--- config.mk ---
export PLATFORM = ihp-sg13g2
export DESIGN_NAME = instr_encoder
export DESIGN_NICKNAME = d
export VERILOG_FILES = /design/src/rtl/instr_enc_pkg.sv /design/src/rtl/instr_pack.sv /design/src/rtl/instr_encoder.sv
export SDC_FILE = /design/constraint.sdc
export NUM_CORES = 1
export LEC_CHECK = 0
export BUFFER_PORTS_ARGS = -buffer_cell sg13g2_buf_1
export CORE_MARGIN = 22
export CORE_UTILIZATION = 40
export DETAILED_ROUTE_END_ITERATION = 8
export GPL_ROUTABILITY_DRIVEN = 0
export PLACE_DENSITY = 0.69
export SYNTH_ARGS = -nofsm -noshare
export SYNTH_HDL_FRONTEND = slang
export SYNTH_SLANG_ARGS = --single-unit
export TNS_END_PERCENT = 30
--- constraint.sdc ---
create_clock -name clk -period 0.95 [get_ports clk]
set_input_delay 0.285 -clock clk [delete_from_list [all_inputs] [get_ports clk]]
set_output_delay 0.285 -clock clk [all_outputs]
set_load 0.02 [all_outputs]
--- src/rtl/instr_enc_pkg.sv ---
// Shared types for the instruction encoder: op codes, MIPS opcode/funct fields
// and the loader FSM state.
package instr_enc_pkg;

    typedef enum logic [3:0] {
        OP_ADD   = 4'd0,
        OP_ADDU  = 4'd1,
        OP_SUB   = 4'd2,
        OP_SUBU  = 4'd3,
        OP_AND   = 4'd4,
        OP_OR    = 4'd5,
        OP_XOR   = 4'd6,
        OP_NOR   = 4'd7,
        OP_SLT   = 4'd8,
        OP_ADDI  = 4'd9,
        OP_LW    = 4'd10,
        OP_SW    = 4'd11,
        OP_BEQ   = 4'd12,
        OP_BNE   = 4'd13,
        OP_ILL14 = 4'd14,
        OP_ILL15 = 4'd15
    } op_e;

    localparam logic [5:0] OPC_RTYPE = 6'b000000;
    localparam logic [5:0] OPC_ADDI  = 6'b001000;
    localparam logic [5:0] OPC_LW    = 6'b100011;
    localparam logic [5:0] OPC_SW    = 6'b101011;
    localparam logic [5:0] OPC_BEQ   = 6'b000100;
    localparam logic [5:0] OPC_BNE   = 6'b000101;

    localparam logic [5:0] FUNCT_ADD  = 6'b100000;
    localparam logic [5:0] FUNCT_ADDU = 6'b100001;
    localparam logic [5:0] FUNCT_SUB  = 6'b100010;
    localparam logic [5:0] FUNCT_SUBU = 6'b100011;
    localparam logic [5:0] FUNCT_AND  = 6'b100100;
    localparam logic [5:0] FUNCT_OR   = 6'b100101;
    localparam logic [5:0] FUNCT_XOR  = 6'b100110;
    localparam logic [5:0] FUNCT_NOR  = 6'b100111;
    localparam logic [5:0] FUNCT_SLT  = 6'b101010;

    typedef enum logic [1:0] {
        ST_IDLE = 2'd0,
        ST_LOAD = 2'd1,
        ST_PAD  = 2'd2,
        ST_DONE = 2'd3
    } state_e;

endpackage

--- src/rtl/instr_pack.sv ---
// Combinational packer: symbolic op plus register/immediate fields into a
// 32-bit MIPS word, flagging the two unassigned op codes as illegal.
module instr_pack
    import instr_enc_pkg::*;
(
    input  logic [3:0]  i_op,
    input  logic [4:0]  i_rs,
    input  logic [4:0]  i_rt,
    input  logic [4:0]  i_rd,
    input  logic [15:0] i_imm,
    output logic [31:0] o_word,
    output logic        o_illegal
);

    logic [5:0] w_funct;
    logic [5:0] w_opc;
    logic       w_rtype;

    always_comb begin
        w_funct   = 6'b000000;
        w_opc     = OPC_RTYPE;
        w_rtype   = 1'b0;
        o_illegal = 1'b0;
        case (op_e'(i_op))
            OP_ADD:  begin w_rtype = 1'b1; w_funct = FUNCT_ADD;  end
            OP_ADDU: begin w_rtype = 1'b1; w_funct = FUNCT_ADDU; end
            OP_SUB:  begin w_rtype = 1'b1; w_funct = FUNCT_SUB;  end
            OP_SUBU: begin w_rtype = 1'b1; w_funct = FUNCT_SUBU; end
            OP_AND:  begin w_rtype = 1'b1; w_funct = FUNCT_AND;  end
            OP_OR:   begin w_rtype = 1'b1; w_funct = FUNCT_OR;   end
            OP_XOR:  begin w_rtype = 1'b1; w_funct = FUNCT_XOR;  end
            OP_NOR:  begin w_rtype = 1'b1; w_funct = FUNCT_NOR;  end
            OP_SLT:  begin w_rtype = 1'b1; w_funct = FUNCT_SLT;  end
            OP_ADDI: w_opc = OPC_ADDI;
            OP_LW:   w_opc = OPC_LW;
            OP_SW:   w_opc = OPC_SW;
            OP_BEQ:  w_opc = OPC_BEQ;
            OP_BNE:  w_opc = OPC_BNE;
            default: o_illegal = 1'b1;
        endcase
    end

    // R-type drops the immediate, I-type drops rd; illegal ops yield an all-zero word.
    always_comb begin
        o_word = 32'h0000_0000;
        if (w_rtype) begin
            o_word = {OPC_RTYPE, i_rs, i_rt, i_rd, 5'b00000, w_funct};
        end else if (!o_illegal) begin
            o_word = {w_opc, i_rs, i_rt, i_imm};
        end
    end

endmodule

--- src/rtl/instr_encoder.sv ---
// Program loader: packs symbolic requests into MIPS words and writes them to
// consecutive instruction-memory addresses. Define INSTR_PAD_EN to NOP-fill the tail.
module instr_encoder
    import instr_enc_pkg::*;
#(
    parameter int ADDR_W = 6
) (
    input  logic              clk,
    input  logic              rst_n,
    input  logic              start,
    input  logic              in_valid,
    output logic              in_ready,
    input  logic [3:0]        in_op,
    input  logic [4:0]        in_rs,
    input  logic [4:0]        in_rt,
    input  logic [4:0]        in_rd,
    input  logic [15:0]       in_imm,
    input  logic              in_last,
    output logic              im_we,
    output logic [ADDR_W-1:0] im_addr,
    output logic [31:0]       im_wdata,
    output logic              busy,
    output logic              done,
    output logic              full,
    output logic              err_illegal,
    output logic [ADDR_W:0]   instr_count
);

`ifdef INSTR_PAD_EN
    localparam state_e END_STATE = ST_PAD;
`else
    localparam state_e END_STATE = ST_DONE;
`endif

    state_e            r_state;
    logic [ADDR_W-1:0] r_ptr;
    logic [ADDR_W:0]   r_count;
    logic              r_full;
    logic              r_err;
    logic              r_we;
    logic [ADDR_W-1:0] r_addr;
    logic [31:0]       r_wdata;

    logic [31:0]       w_word;
    logic              w_illegal;
    logic              w_accept;
    logic              w_at_end;

    instr_pack u_pack (
        .i_op      (in_op),
        .i_rs      (in_rs),
        .i_rt      (in_rt),
        .i_rd      (in_rd),
        .i_imm     (in_imm),
        .o_word    (w_word),
        .o_illegal (w_illegal)
    );

    assign in_ready = (r_state == ST_LOAD) && !start;
    assign w_accept = in_valid && in_ready;
    assign w_at_end = (r_ptr == '1);

    always_ff @(posedge clk or negedge rst_n) begin
        if (!rst_n) begin
            r_state <= ST_IDLE;
            r_ptr   <= '0;
            r_count <= '0;
            r_full  <= 1'b0;
            r_err   <= 1'b0;
            r_we    <= 1'b0;
            r_addr  <= '0;
            r_wdata <= '0;
        end else begin
            r_we <= 1'b0;
            // start restarts from any state; the write registered last cycle is already on the outputs
            if (start) begin
                r_state <= ST_LOAD;
                r_ptr   <= '0;
                r_count <= '0;
                r_full  <= 1'b0;
                r_err   <= 1'b0;
            end else begin
                case (r_state)
                    ST_LOAD: begin
                        if (w_accept) begin
                            if (w_illegal) begin
                                r_err <= 1'b1;
                                if (in_last) r_state <= END_STATE;
                            end else begin
                                r_we    <= 1'b1;
                                r_addr  <= r_ptr;
                                r_wdata <= w_word;
                                r_ptr   <= r_ptr + 1'b1;
                                r_count <= r_count + 1'b1;
                                if (w_at_end) begin
                                    r_state <= ST_DONE;
                                    r_full  <= 1'b1;
                                end else if (in_last) begin
                                    r_state <= END_STATE;
                                end
                            end
                        end
                    end
`ifdef INSTR_PAD_EN
                    ST_PAD: begin
                        r_we    <= 1'b1;
                        r_addr  <= r_ptr;
                        r_wdata <= 32'h0000_0000;
                        r_ptr   <= r_ptr + 1'b1;
                        r_count <= r_count + 1'b1;
                        if (w_at_end) begin
                            r_state <= ST_DONE;
                            r_full  <= 1'b1;
                        end
                    end
`endif
                    default: begin
                    end
                endcase
            end
        end
    end

    assign im_we       = r_we;
    assign im_addr     = r_addr;
    assign im_wdata    = r_wdata;
    assign busy        = (r_state == ST_LOAD) || (r_state == ST_PAD);
    assign done        = (r_state == ST_DONE);
    assign full        = r_full;
    assign err_illegal = r_err;
    assign instr_count = r_count;

endmodule

Word level (Yosys, flattened, before mapping) --
Index checks and enable logic that the tools add are counted.
Word-level totals: register bits after elaboration 56, bits of input ports 40
Operators by class: add/sub/neg operators 2, equality and inequality tests 18, multiplexer cells 31, bitwise operators 1, reduce and logical (&&, ||, !) cells 16
Operator list (number):
- $pmux 6 s9 | 1
- $mux 32 | 1
- $pmux 6 s5 | 1
- $mux 7 | 4
- $eq 4x4->1 const B | 6
- $mux 6 | 4
- $eq 4x3->1 const B | 4
- $mux 1 | 14
- $reduce_or 14->1 | 1
- $mux 2 | 6
- $reduce_or 9->1 | 1
- $eq 4x2->1 const B | 2
- $reduce_and 4->1 | 2
- $reduce_bool 2->1 | 4
- $add 7x1->7 const B | 1
- $add 6x1->6 const B | 1
- $eq 6x6->1 const B | 1
- $reduce_and 3->1 | 2
- $eq 2x2->1 const B | 2
- $eq 4x1->1 const B | 1
- $logic_not 4->1 | 1
- $eq 2x1->1 const B | 1
- $logic_and 1x1->1 | 2
- $ne 2x1->1 const B | 1
- other kinds (4) | 4

Longest topological paths before layout --
Gate-level depths: netlist (run 1).
depth in word-level cells 6, mapped depth 6

By module --
A second synthesis (run 1) with hierarchy kept.
Unflattened totals: cells, all modules 237, area, all modules 4845.8 um2
Modules (own cells, without submodules):
- instr_encoder | instances 1, cells each 165, area an instance 4171.3 um2, seq. area each 2743.4 um2
- instr_pack | instances 1, cells each 72, area an instance 674.5 um2, seq. area each 0.0 um2

Least setup slack after synthesis (run 1) --
OpenSTA, ideal clock, no wires.
path kind input-to-reg, start input port in_op[2], end register r_addr[1] (netlist: im_addr[1]), library setup time 0.122 ns, arrival 0.886 ns, data required time 0.828 ns, path slack -0.058 ns, stages on the path 5, path through and3_1 -> nand3b_1 -> buf_2 -> buf_4 -> mux2_1
On the way: longest elaborated chain between the ends 3
Ends and longest elaborated chain:
- from (decl) | RTL line instr_encoder.sv:13 | input logic [3:0] in_op,
- $eq 4x4->1 (tied with other cells) | RTL line instr_pack.sv:24 | case (op_e'(i_op))
- $reduce_or 14->1 (no line) *
- $reduce_and 4->1 (no line) *
- to (signal assigned) | RTL line instr_encoder.sv:91 | r_addr <= r_ptr;
- to (decl) | RTL line instr_encoder.sv:41 | logic [ADDR_W-1:0] r_addr;
Every way passes the cells marked *; elsewhere a longest branch is shown, timed or not. A chain may end at the register's enable or synchronous reset.

Final worst setup path (run 1) --
start register r_state[0], end output port in_ready
On the way: longest elaborated chain between the ends 2
Ends and longest elaborated chain:
- from (decl) | RTL line instr_encoder.sv:35 | state_e r_state;
- from (signal assigned) | RTL line instr_encoder.sv:65 | r_state <= ST_IDLE;
- from (signal assigned) | RTL line instr_encoder.sv:77 | r_state <= ST_LOAD;
- from (signal assigned) | RTL line instr_encoder.sv:88 | if (in_last) r_state <= END_STATE;
- $eq 2x1->1 | RTL line instr_encoder.sv:59 | assign in_ready = (r_state == ST_LOAD) && !start;
- $logic_and 1x1->1 | RTL line instr_encoder.sv:59
- to (decl) | RTL line instr_encoder.sv:12 | output logic in_ready,
No other way between the ends.

==> flow_summary.toml, run 1 <==
[sta]
layout_setup_ws_ps = -130.7
fin_worst_skew_ps = 2.570
post-route-min-period_ps = 1081
worstMarginPinSlew_ps = 236.4
fmax_mhz = 925.3
tns_ps = -1723
slew_headroom_pct = 90.57
rsz0062_at_grt = "yes"
setup_violations = 37
holdWs_ps = 208.4
finalMaxSlewViolations = 0
hold_viol = 0
min_period_over_period_pct = 113.8
drv_fanout = 0

[clocking]
cts.path.max_buffers = 2
h-tree-depth = 3
tritoncts = "done"
clk_pin_slew_ps = 50
numCtsBuffers = 9
clkLatencyLatePin_ps = 240
root_buffer = "buf_4"
clock_sinks = 54

[layout]
drive_above_1_share_pct = 14.17
fin_util_pct = 53.55
n_antenna_cell = 0
nets = 414
area_delta_synth_final_pct = 30.03

[grt]
grt.busiest_layer = "Metal2"
antenna_found_initial = 0
grt_pass1_vias = 2117
use_metal3_pct = 9.050
grt_pass1_wl_um = 13640
grt_use_metal2_pct = 14.33
gr-usage-metal4_pct = 0
groute.usage.overall_pct = 5.684
grt_overflow_total = 0
grt_max_degree = 9

[drt]
drc_errors = 0
wl_per_cell_um = 24.83
antenna_left = 0
drtIter0Drc = 64
via_per_inst = 5.358
dr.pass1.iters = 4
drt-total-wl_um = 9285
dr_total_vias = 2004

[synthesis]
synth_warnings = 1
postSynthCellCount = 229
synth_top_cell_area_share_pct = 60.15
synthTopCellsByCount = "54 x dfrbpq_1, 25 x inv_1, 20 x nand2_1, 16 x mux2_1"
yosysMostFrequentCell = "dfrbpq_1"
ys_types = 30
syn_area_per_cell_um2 = 19.21
synth_fp_nets = 269
netlist_area_mm2 = 0.004398
ys_ff_latch = 54
synth_top_cell_by_area = "dfrbpq_1"
ys_seq_area_share_pct = 60.15
synthFlopType = "dfrbpq_1"
synth.area.top_cells = "dfrbpq_1 60%, mux2_1 6.6%, xnor2_1 3.6%"

[power]
vdd_ir_drop_max_v = 0.009036
power_density_mw_per_mm2 = 881.5
p_leak_nw = 336.9
p_total_mw = 5.041

[setup_path]
crit_type = "reg -> out"
critPathLaunchType = "flop"
crit_path_max_fanout = 3
cp-end-kind = "output pin"
critPathRequiredTime_ps = 660
worst_ep_arrival_time_ps = 800

[floorplan]
rows = 27
core-area_mm2 = 0.01068
die_y_um = 148.9
taps = 0
die_w_um = 148.9
dieArea_mm2 = 0.02216
start_util_pct = 41.18
ioPinCount = 91

[job]
cap_violations = 0

[place]
port_buffers = 89
dp_hpwl_um = 7510

[min_path]
hold_path_class = "in -> reg"

[run_status]
violations = "setup timing"
status = "finished, violations left"
placed cells by master (no fill, tap or decap), drive strengths merged, types with 2 or more instances in the layout:
master and instances:
a21o 2, a21oi 15, a22oi 7, and2 4
buf 155, dfrbpq 54, inv 27, mux2 16
nand2 20, nand2b 2, nand3 5, nand3b 2
nand4 3, nor2 15, nor2b 6, nor3 6
nor4 5, o21ai 14, xnor2 11
final cells by class:
cell class / instances / area, µm²
clock buffer: 9 / 130.6
clock inverter: 2 / 10.89
fill: 618 / 4961
inverter: 25 / 137.9
multi-input combinational: 137 / 1544
sequential: 54 / 2653
tie: 1 / 7.258
timing repair buffer: 146 / 1236
cells by family after synthesis:
group / after synthesis / synth area share (%)
buffers and inverters: 37 / 6.230
DFF: 54 / 60.15
other: 1 / 0.1650
AOI/OAI and AO/OA: 39 / 8.617
and+or+nand+nor: 70 / 14.27
muxes: 16 / 6.601
xor gates and xnor gates: 12 / 3.961
worst max-delay path: stages, from the launching register on:
cell and delay (ps):
dfrbpq_2 200, nor2b_2 100, buf_2 80, and2_1 100, buf_8 80
where the power goes:
part | switching (mW) | internal [mW] | total [mW]
Sequential | 0.0805 | 3.38 | 3.46
Clock | 0.473 | 0.356 | 0.829
Combinational | 0.441 | 0.311 | 0.753
Total | 0.995 | 4.05 | 5.04
path summary, 6_finish.rpt:
path / slack [ps] / end / cells past startpoint / startpoint
max in group asynchronous: 360 / im_wdata[26] / 3 / rst_n
worst max register to register: -90 / full / 6 / r_state[1]
worst min-delay path: 210 / im_wdata[13] / 3 / in_rd[2]
worst min register to register: 290 / im_addr[0] / 2 / im_addr[0]
worst max-delay path: -130 / in_ready / 4 / r_state[0]
min in group asynchronous: 440 / instr_count[2] / 2 / rst_n
per-layer routing:
metal / wire length [µm] / part of all wire (%)
Metal2: 5036 / 54
Metal3: 4189 / 45
Metal4: 60 / 0.65
Metal5: 0 / 0
what timing repair did:
action	CTS	global route
hold endpoints to repair	0	0
hold buffers	0	0
gates resized for setup	23	13
pin swaps	3	2
gates cloned	0	0
setup endpoints to repair	34	57
setup buffers	4	3
per-stage QoR:
stage                     cell area (µm²)  setup WS, ps  cells
after global placement               5347        -212.1    356
after CTS                            5628        -155.8    371
after detailed placement             5347        -226.4    356
after global routing                 5719        -194.1    374
after floorplan                      4407        -35.75    229
final                                5719        -130.7    374
registers in the layout, indices dropped and copies added (netlist names):
signal	count
err_illegal	1
full	1
im_addr	6
im_wdata	30
im_we	1
instr_count	7
r_ptr	6
r_state	2
Power figures use the tool's default switching activity.
==> run 2: changes to the inputs <==
--- a/config.mk
+++ b/config.mk
@@ -5,12 +5,11 @@
 export SDC_FILE = /design/constraint.sdc
 export NUM_CORES = 1
 export LEC_CHECK = 0
-export BUFFER_PORTS_ARGS = -buffer_cell sg13g2_buf_1
 export CORE_MARGIN = 22
 export CORE_UTILIZATION = 40
 export DETAILED_ROUTE_END_ITERATION = 8
+export DONT_BUFFER_PORTS = 1
 export GPL_ROUTABILITY_DRIVEN = 0
-export PLACE_DENSITY = 0.69
 export SYNTH_ARGS = -nofsm -noshare
 export SYNTH_HDL_FRONTEND = slang
 export SYNTH_SLANG_ARGS = --single-unit
==> run 2 against run 1 <==
Effect of this change: the flow still finishes with violations (setup timing); die area unchanged; setup slack improved by 24 ps; sequential share of layout area increased by 6.9 points; critical path type is now reg -> reg; clock-buffer cell count unchanged; combinational power decreased by 52%; worst hold slack got worse by 110 ps; utilization decreased by 7.0 points; sequential power increased by 5%; critical endpoint is now r_ptr[5].
==> flow_summary.toml, run 2 (synthesis gave the netlist of run 1 again) <==
[power]
power_density_mw_per_mm2 = 975.1
power_frac_comb_pct = 7.4
p_sw_mw = 0.9139
p_leak_nw = 381.1
p_int_mw = 3.932
power_switching_share_pct = 18.86
p_clk_share_pct = 17.3
seqPwrFrac_pct = 75.2
vdd_ir_drop_max_v = 0.008002

[grt]
antenna_found_initial = 0
grt.busiest_layer = "Metal2"
use_metal3_pct = 7.560
grt_pass1_wl_um = 12690
grt_max_degree = 55
grt_pass1_vias = 1700
grt_use_metal2_pct = 15.31
groute.usage.overall_pct = 5.469
gr-usage-metal4_pct = 0
grt_overflow_total = 0

[sta]
rsz0062_at_grt = "yes"
tns_ps = -2311
holdWs_ps = 97.08
setup_violations = 42
finalMaxSlewViolations = 0
post-route-min-period_ps = 1056
worstMarginPinSlew_ps = 211.8
fmax_mhz = 946.7
fin_worst_skew_ps = 5.097
layout_setup_ws_ps = -106.2
min_period_over_period_pct = 111.2
hold_viol = 0
slew_headroom_pct = 91.55
drv_fanout = 0

[drt]
dr_total_vias = 1683
dr.pass1.iters = 4
antenna_left = 0
drc_errors = 0
drt-total-wl_um = 8758
via_per_inst = 6.098
drtIter0Drc = 68
wl_per_cell_um = 31.73

[run_status]
violations = "setup timing"
status = "finished, violations left"

[setup_path]
max_stage_delay_ps = 200
cp_top_family = "simple AND/OR/NAND/NOR gates"
critPathLaunchType = "flop"
crit_path_top_delay_cell = "dfrbpq_2"
worst_ep_arrival_time_ps = 1170
crit_path_max_fanout = 6
critPathRequiredTime_ps = 1070
cp-end-kind = "flop"
r2r_slack_ps = -110
reg2reg_from = "r_state[1]"
ff2ff_path_depth = 7
crit_type = "reg -> reg"
path_cells = "buf_2 > nand3b_1 > buf_4 > nor4_2 > buf_1 > nand3_1 > a21oi_1"
path_buf_inv = 3
r2r-end = "r_ptr[5]"

[floorplan]
ioPinCount = 91
die_w_um = 148.9
taps = 0
core-area_mm2 = 0.01068
dieArea_mm2 = 0.02216
start_util_pct = 41.18
die_y_um = 148.9
rows = 27

[layout]
area_delta_synth_final_pct = 13.00
fin_util_pct = 46.53
n_antenna_cell = 0
nets = 316
final_cell_mix = "52 x dfrbpq_1, 26 x inv_1, 25 x buf_1, 20 x nand2_1, 16 x mux2_1"
largest_reg_flops = 30
drive_above_1_share_pct = 17.75
final_common_cell = "dfrbpq_1"

[clocking]
clk_pin_slew_ps = 50
clock_sinks = 54
h-tree-depth = 3
tritoncts = "done"
clkLatencyLatePin_ps = 240
root_buffer = "buf_4"
cts.path.max_buffers = 2
numCtsBuffers = 9

[job]
cap_violations = 0

[min_path]
min_to = "err_illegal"
min_path_cells = 1
hold_start = "start"
hold_path_class = "in -> reg"

[place]
dp_hpwl_um = 6546
port_buffers = 0
run 2: cell types whose count changed in the layout (fill, tap and decap cells not counted), moves of 2 or more:
cell      before  now
dfrbpq_2       4    2
buf_1        121   25
and2_1         3    1
and2_2         1    3
dfrbpq_1      50   52
buf_2         11   14
buf_4         17   11
run 2: power groups by stage:
stage,Clock (mW),Combinational (mW),Sequential [mW]
after floorplan,0,0.256,3.64
after global placement,0,0.310,3.70
after detailed placement,0,0.319,3.70
after CTS,0.873,0.339,3.66
after global routing,0.950,0.404,3.67
final,0.840,0.361,3.65
run 2: metal layers:
metal,wire [µm],share of wire (%)
Metal2,5220,60
Metal3,3504,40
Metal4,33,0.38
Metal5,0,0
run 2: layout make-up:
| cell class | instances | area (µm²) |
|---|---|---|
| Inverter | 25 | 137.9 |
| Timing Repair Buffer | 48 | 502.6 |
| Clock buffer | 9 | 130.6 |
| Sequential cell | 54 | 2649 |
| Tie cell | 1 | 7.258 |
| Fill cell | 628 | 5710 |
| Clock inverter | 2 | 10.89 |
| Multi-Input combinational cell | 137 | 1531 |
run 2: worst max path at each step:
stage	start	to	slack, ps	depth (start not counted)
global placement	in_valid	im_wdata[10]	-130	5
CTS	r_state[0]	in_ready	-120	3
floorplan	in_op[2]	im_addr[4]	-40	5
detailed placement	in_op[2]	im_wdata[24]	-140	5
finish	r_state[1]	r_ptr[5]	-110	7
global route	r_state[0]	im_wdata[8]	-190	6
run 2: worst reg2reg max path: stages, from the launching register on:
cell	delay (ps)
dfrbpq_2	200
buf_2	80
nand3b_1	100
buf_4	110
nor4_2	180
buf_1	120
nand3_1	80
a21oi_1	70
run 2: repair_timing:
action,4_1_cts,5_1_grt
setup endpoints to repair,24,56
setup buffers,6,10
hold buffers,0,0
resized for setup,17,18
gates cloned,0,0
pin swaps,7,9
run 2: per-stage QoR:
stage                     cells  worst slack (ps)  cell area [µm²]  power (mW)
final                       276            -106.2             4970       4.846
after detailed placement    250            -142.0             4554       4.020
after floorplan             229            -35.75             4407       3.898
after global placement      250            -134.0             4554       4.012
after global routing        276            -187.3             4970       5.024
after CTS                   267            -123.8             4806       4.872
==> run 3: changes to the inputs <==
--- a/config.mk
+++ b/config.mk
@@ -5,11 +5,12 @@
 export SDC_FILE = /design/constraint.sdc
 export NUM_CORES = 1
 export LEC_CHECK = 0
-export CORE_MARGIN = 22
+export CORE_MARGIN = 25
 export CORE_UTILIZATION = 40
 export DETAILED_ROUTE_END_ITERATION = 8
 export DONT_BUFFER_PORTS = 1
 export GPL_ROUTABILITY_DRIVEN = 0
+export REMOVE_ABC_BUFFERS = 1
 export SYNTH_ARGS = -nofsm -noshare
 export SYNTH_HDL_FRONTEND = slang
 export SYNTH_SLANG_ARGS = --single-unit
==> run 3 against run 2 <==
Effect of this change: the flow still finishes with violations (setup timing); setup slack gained 25 ps; fmax rose by 2.5%; utilization increased by 1.8 points; final cell count up 0.36%; global-route usage down 0.25 points; via count decreased by 2.2%; critical path type is now reg -> out; critical endpoint is now in_ready.
==> flow_summary.toml, run 3 (synthesis gave the netlist of run 1 again) <==
[drt]
antenna_left = 0
dr.pass1.iters = 4
drc_errors = 0
dr_total_vias = 1646
drtIter0Drc = 54
drt-total-wl_um = 8913
wl_per_cell_um = 32.18
via_per_inst = 5.942

[layout]
area_delta_synth_final_pct = 16.71
n_antenna_cell = 0
nets = 317
multiInputGateArea_mm2 = 0.001562
drive_above_1_share_pct = 20.58
final_cell_mix = "52 x dfrbpq_1, 26 x inv_1, 24 x buf_1, 19 x nand2_1, 16 x mux2_1"
fin_cells = 277
final_common_cell = "dfrbpq_1"
largest_reg_flops = 30
ff_latch_area_mm2 = 0.002649
fillers = 614

[floorplan]
ioPinCount = 91
die_y_um = 154.9
start_util_pct = 41.37
die_w_um = 154.9
core-area_mm2 = 0.01063
dieArea_mm2 = 0.02398
taps = 0
rows = 27

[clocking]
cts.hold.buffers_added = 0
clkLatencyLatePin_ps = 240
cts.path.max_buffers = 2
root_buffer = "buf_4"
clock_sinks = 54
numCtsBuffers = 9
tritoncts = "done"
clk_pin_slew_ps = 50
h-tree-depth = 3

[sta]
post-route-min-period_ps = 1031
fmax_mhz = 970.0
finalMaxSlewViolations = 0
drv_fanout = 0
tns_ps = -1456
slew_headroom_pct = 90.94
hold_viol = 0
fin_worst_skew_ps = 7.061
rsz0062_at_grt = "yes"
worstMarginPinSlew_ps = 227.3
setup_violations = 36
min_period_over_period_pct = 108.5
layout_setup_ws_ps = -80.91

[grt]
groute.usage.overall_pct = 5.223
grt_pass1_wl_um = 13360
grt_max_degree = 55
grt_pass1_vias = 1770
grt_overflow_total = 0
antenna_found_initial = 0

[place]
dp_hpwl_um = 6834
port_buffers = 0
dp.cells = 253

[setup_path]
worst_ep_arrival_time_ps = 750
critPathRequiredTime_ps = 660
cp-end-kind = "output pin"
critPathLaunchType = "flop"
crit_path_max_fanout = 3
crit_type = "reg -> out"

[run_status]
violations = "setup timing"
status = "finished, violations left"

[power]
power_density_mw_per_mm2 = 953.9
p_leak_nw = 372.7
vdd_ir_drop_max_v = 0.008055

[job]
cap_violations = 0

[min_path]
hold_path_class = "in -> reg"
-- run 3: per-layer routing --
| layer | part of all wire, % | wire length (µm) | GRT usage, % | vias up |
|---|---|---|---|---|
| Metal1 | - | - | - | 896 |
| Metal2 | 52 | 4637 | 12.78 | 746 |
| Metal3 | 48 | 4255 | 8.575 | 4 |
| Metal4 | 0.21 | 19 | 0 | 0 |
| Metal5 | 0 | 0 | 0 | - |
-- run 3: final cells by class --
type | instances | share of cell area (%)
clock inverter | 2 | 0.2121
timing repair buffer | 49 | 12.16
inverter | 25 | 2.899
sequential | 54 | 51.61
clock buffer | 9 | 2.545
multi-input combinational | 137 | 30.43
tie | 1 | 0.1414
-- run 3: path summary, 6_finish.rpt --
path	startpoint	end	slack (ps)	cells after the start
hold reg to reg	r_ptr[3]	r_ptr[3]	330	2
max in group asynchronous	rst_n	im_wdata[17]	770	0
hold / removal	start	r_ptr[1]	100	1
setup reg to reg	r_state[0]	r_ptr[5]	-80	7
setup / recovery	r_state[0]	in_ready	-80	3
min in group asynchronous	rst_n	instr_count[2]	140	0
-- run 3: where the power goes --
| group | internal, mW | switching (mW) |
|---|---|---|
| logic | 0.230 | 0.177 |
| registers | 3.38 | 0.268 |
| clock network | 0.356 | 0.483 |
-- run 3: worst max-delay path: stages, from the launching register on --
cell and delay, ps:
dfrbpq_2 200, nor2b_2 110, buf_2 80, and2_2 130
-- run 3: repair_timing --
action,in CTS,in global routing
endpoints found under the setup margin,28,54
gates resized for setup,28,17
endpoints found under the hold margin,0,0
setup buffers,7,6
pin swaps,9,10
-- run 3: through the flow --
stage | setup WS, ps | util (%) | hold WS [ps] | cell area, µm² | power, mW
floorplan | -1118 | - | 297.6 | 4260 | 3.874
global placement | -109.1 | 43.34 | 310.5 | 4607 | 4.025
detailed placement | -233.4 | 43.40 | 328.3 | 4614 | 4.037
CTS | -104.8 | 47.02 | 92.28 | 4999 | 4.918
global route | -154.5 | 48.28 | 70.58 | 5133 | 5.096
finish | -80.91 | 48.28 | 95.95 | 5133 | 4.896
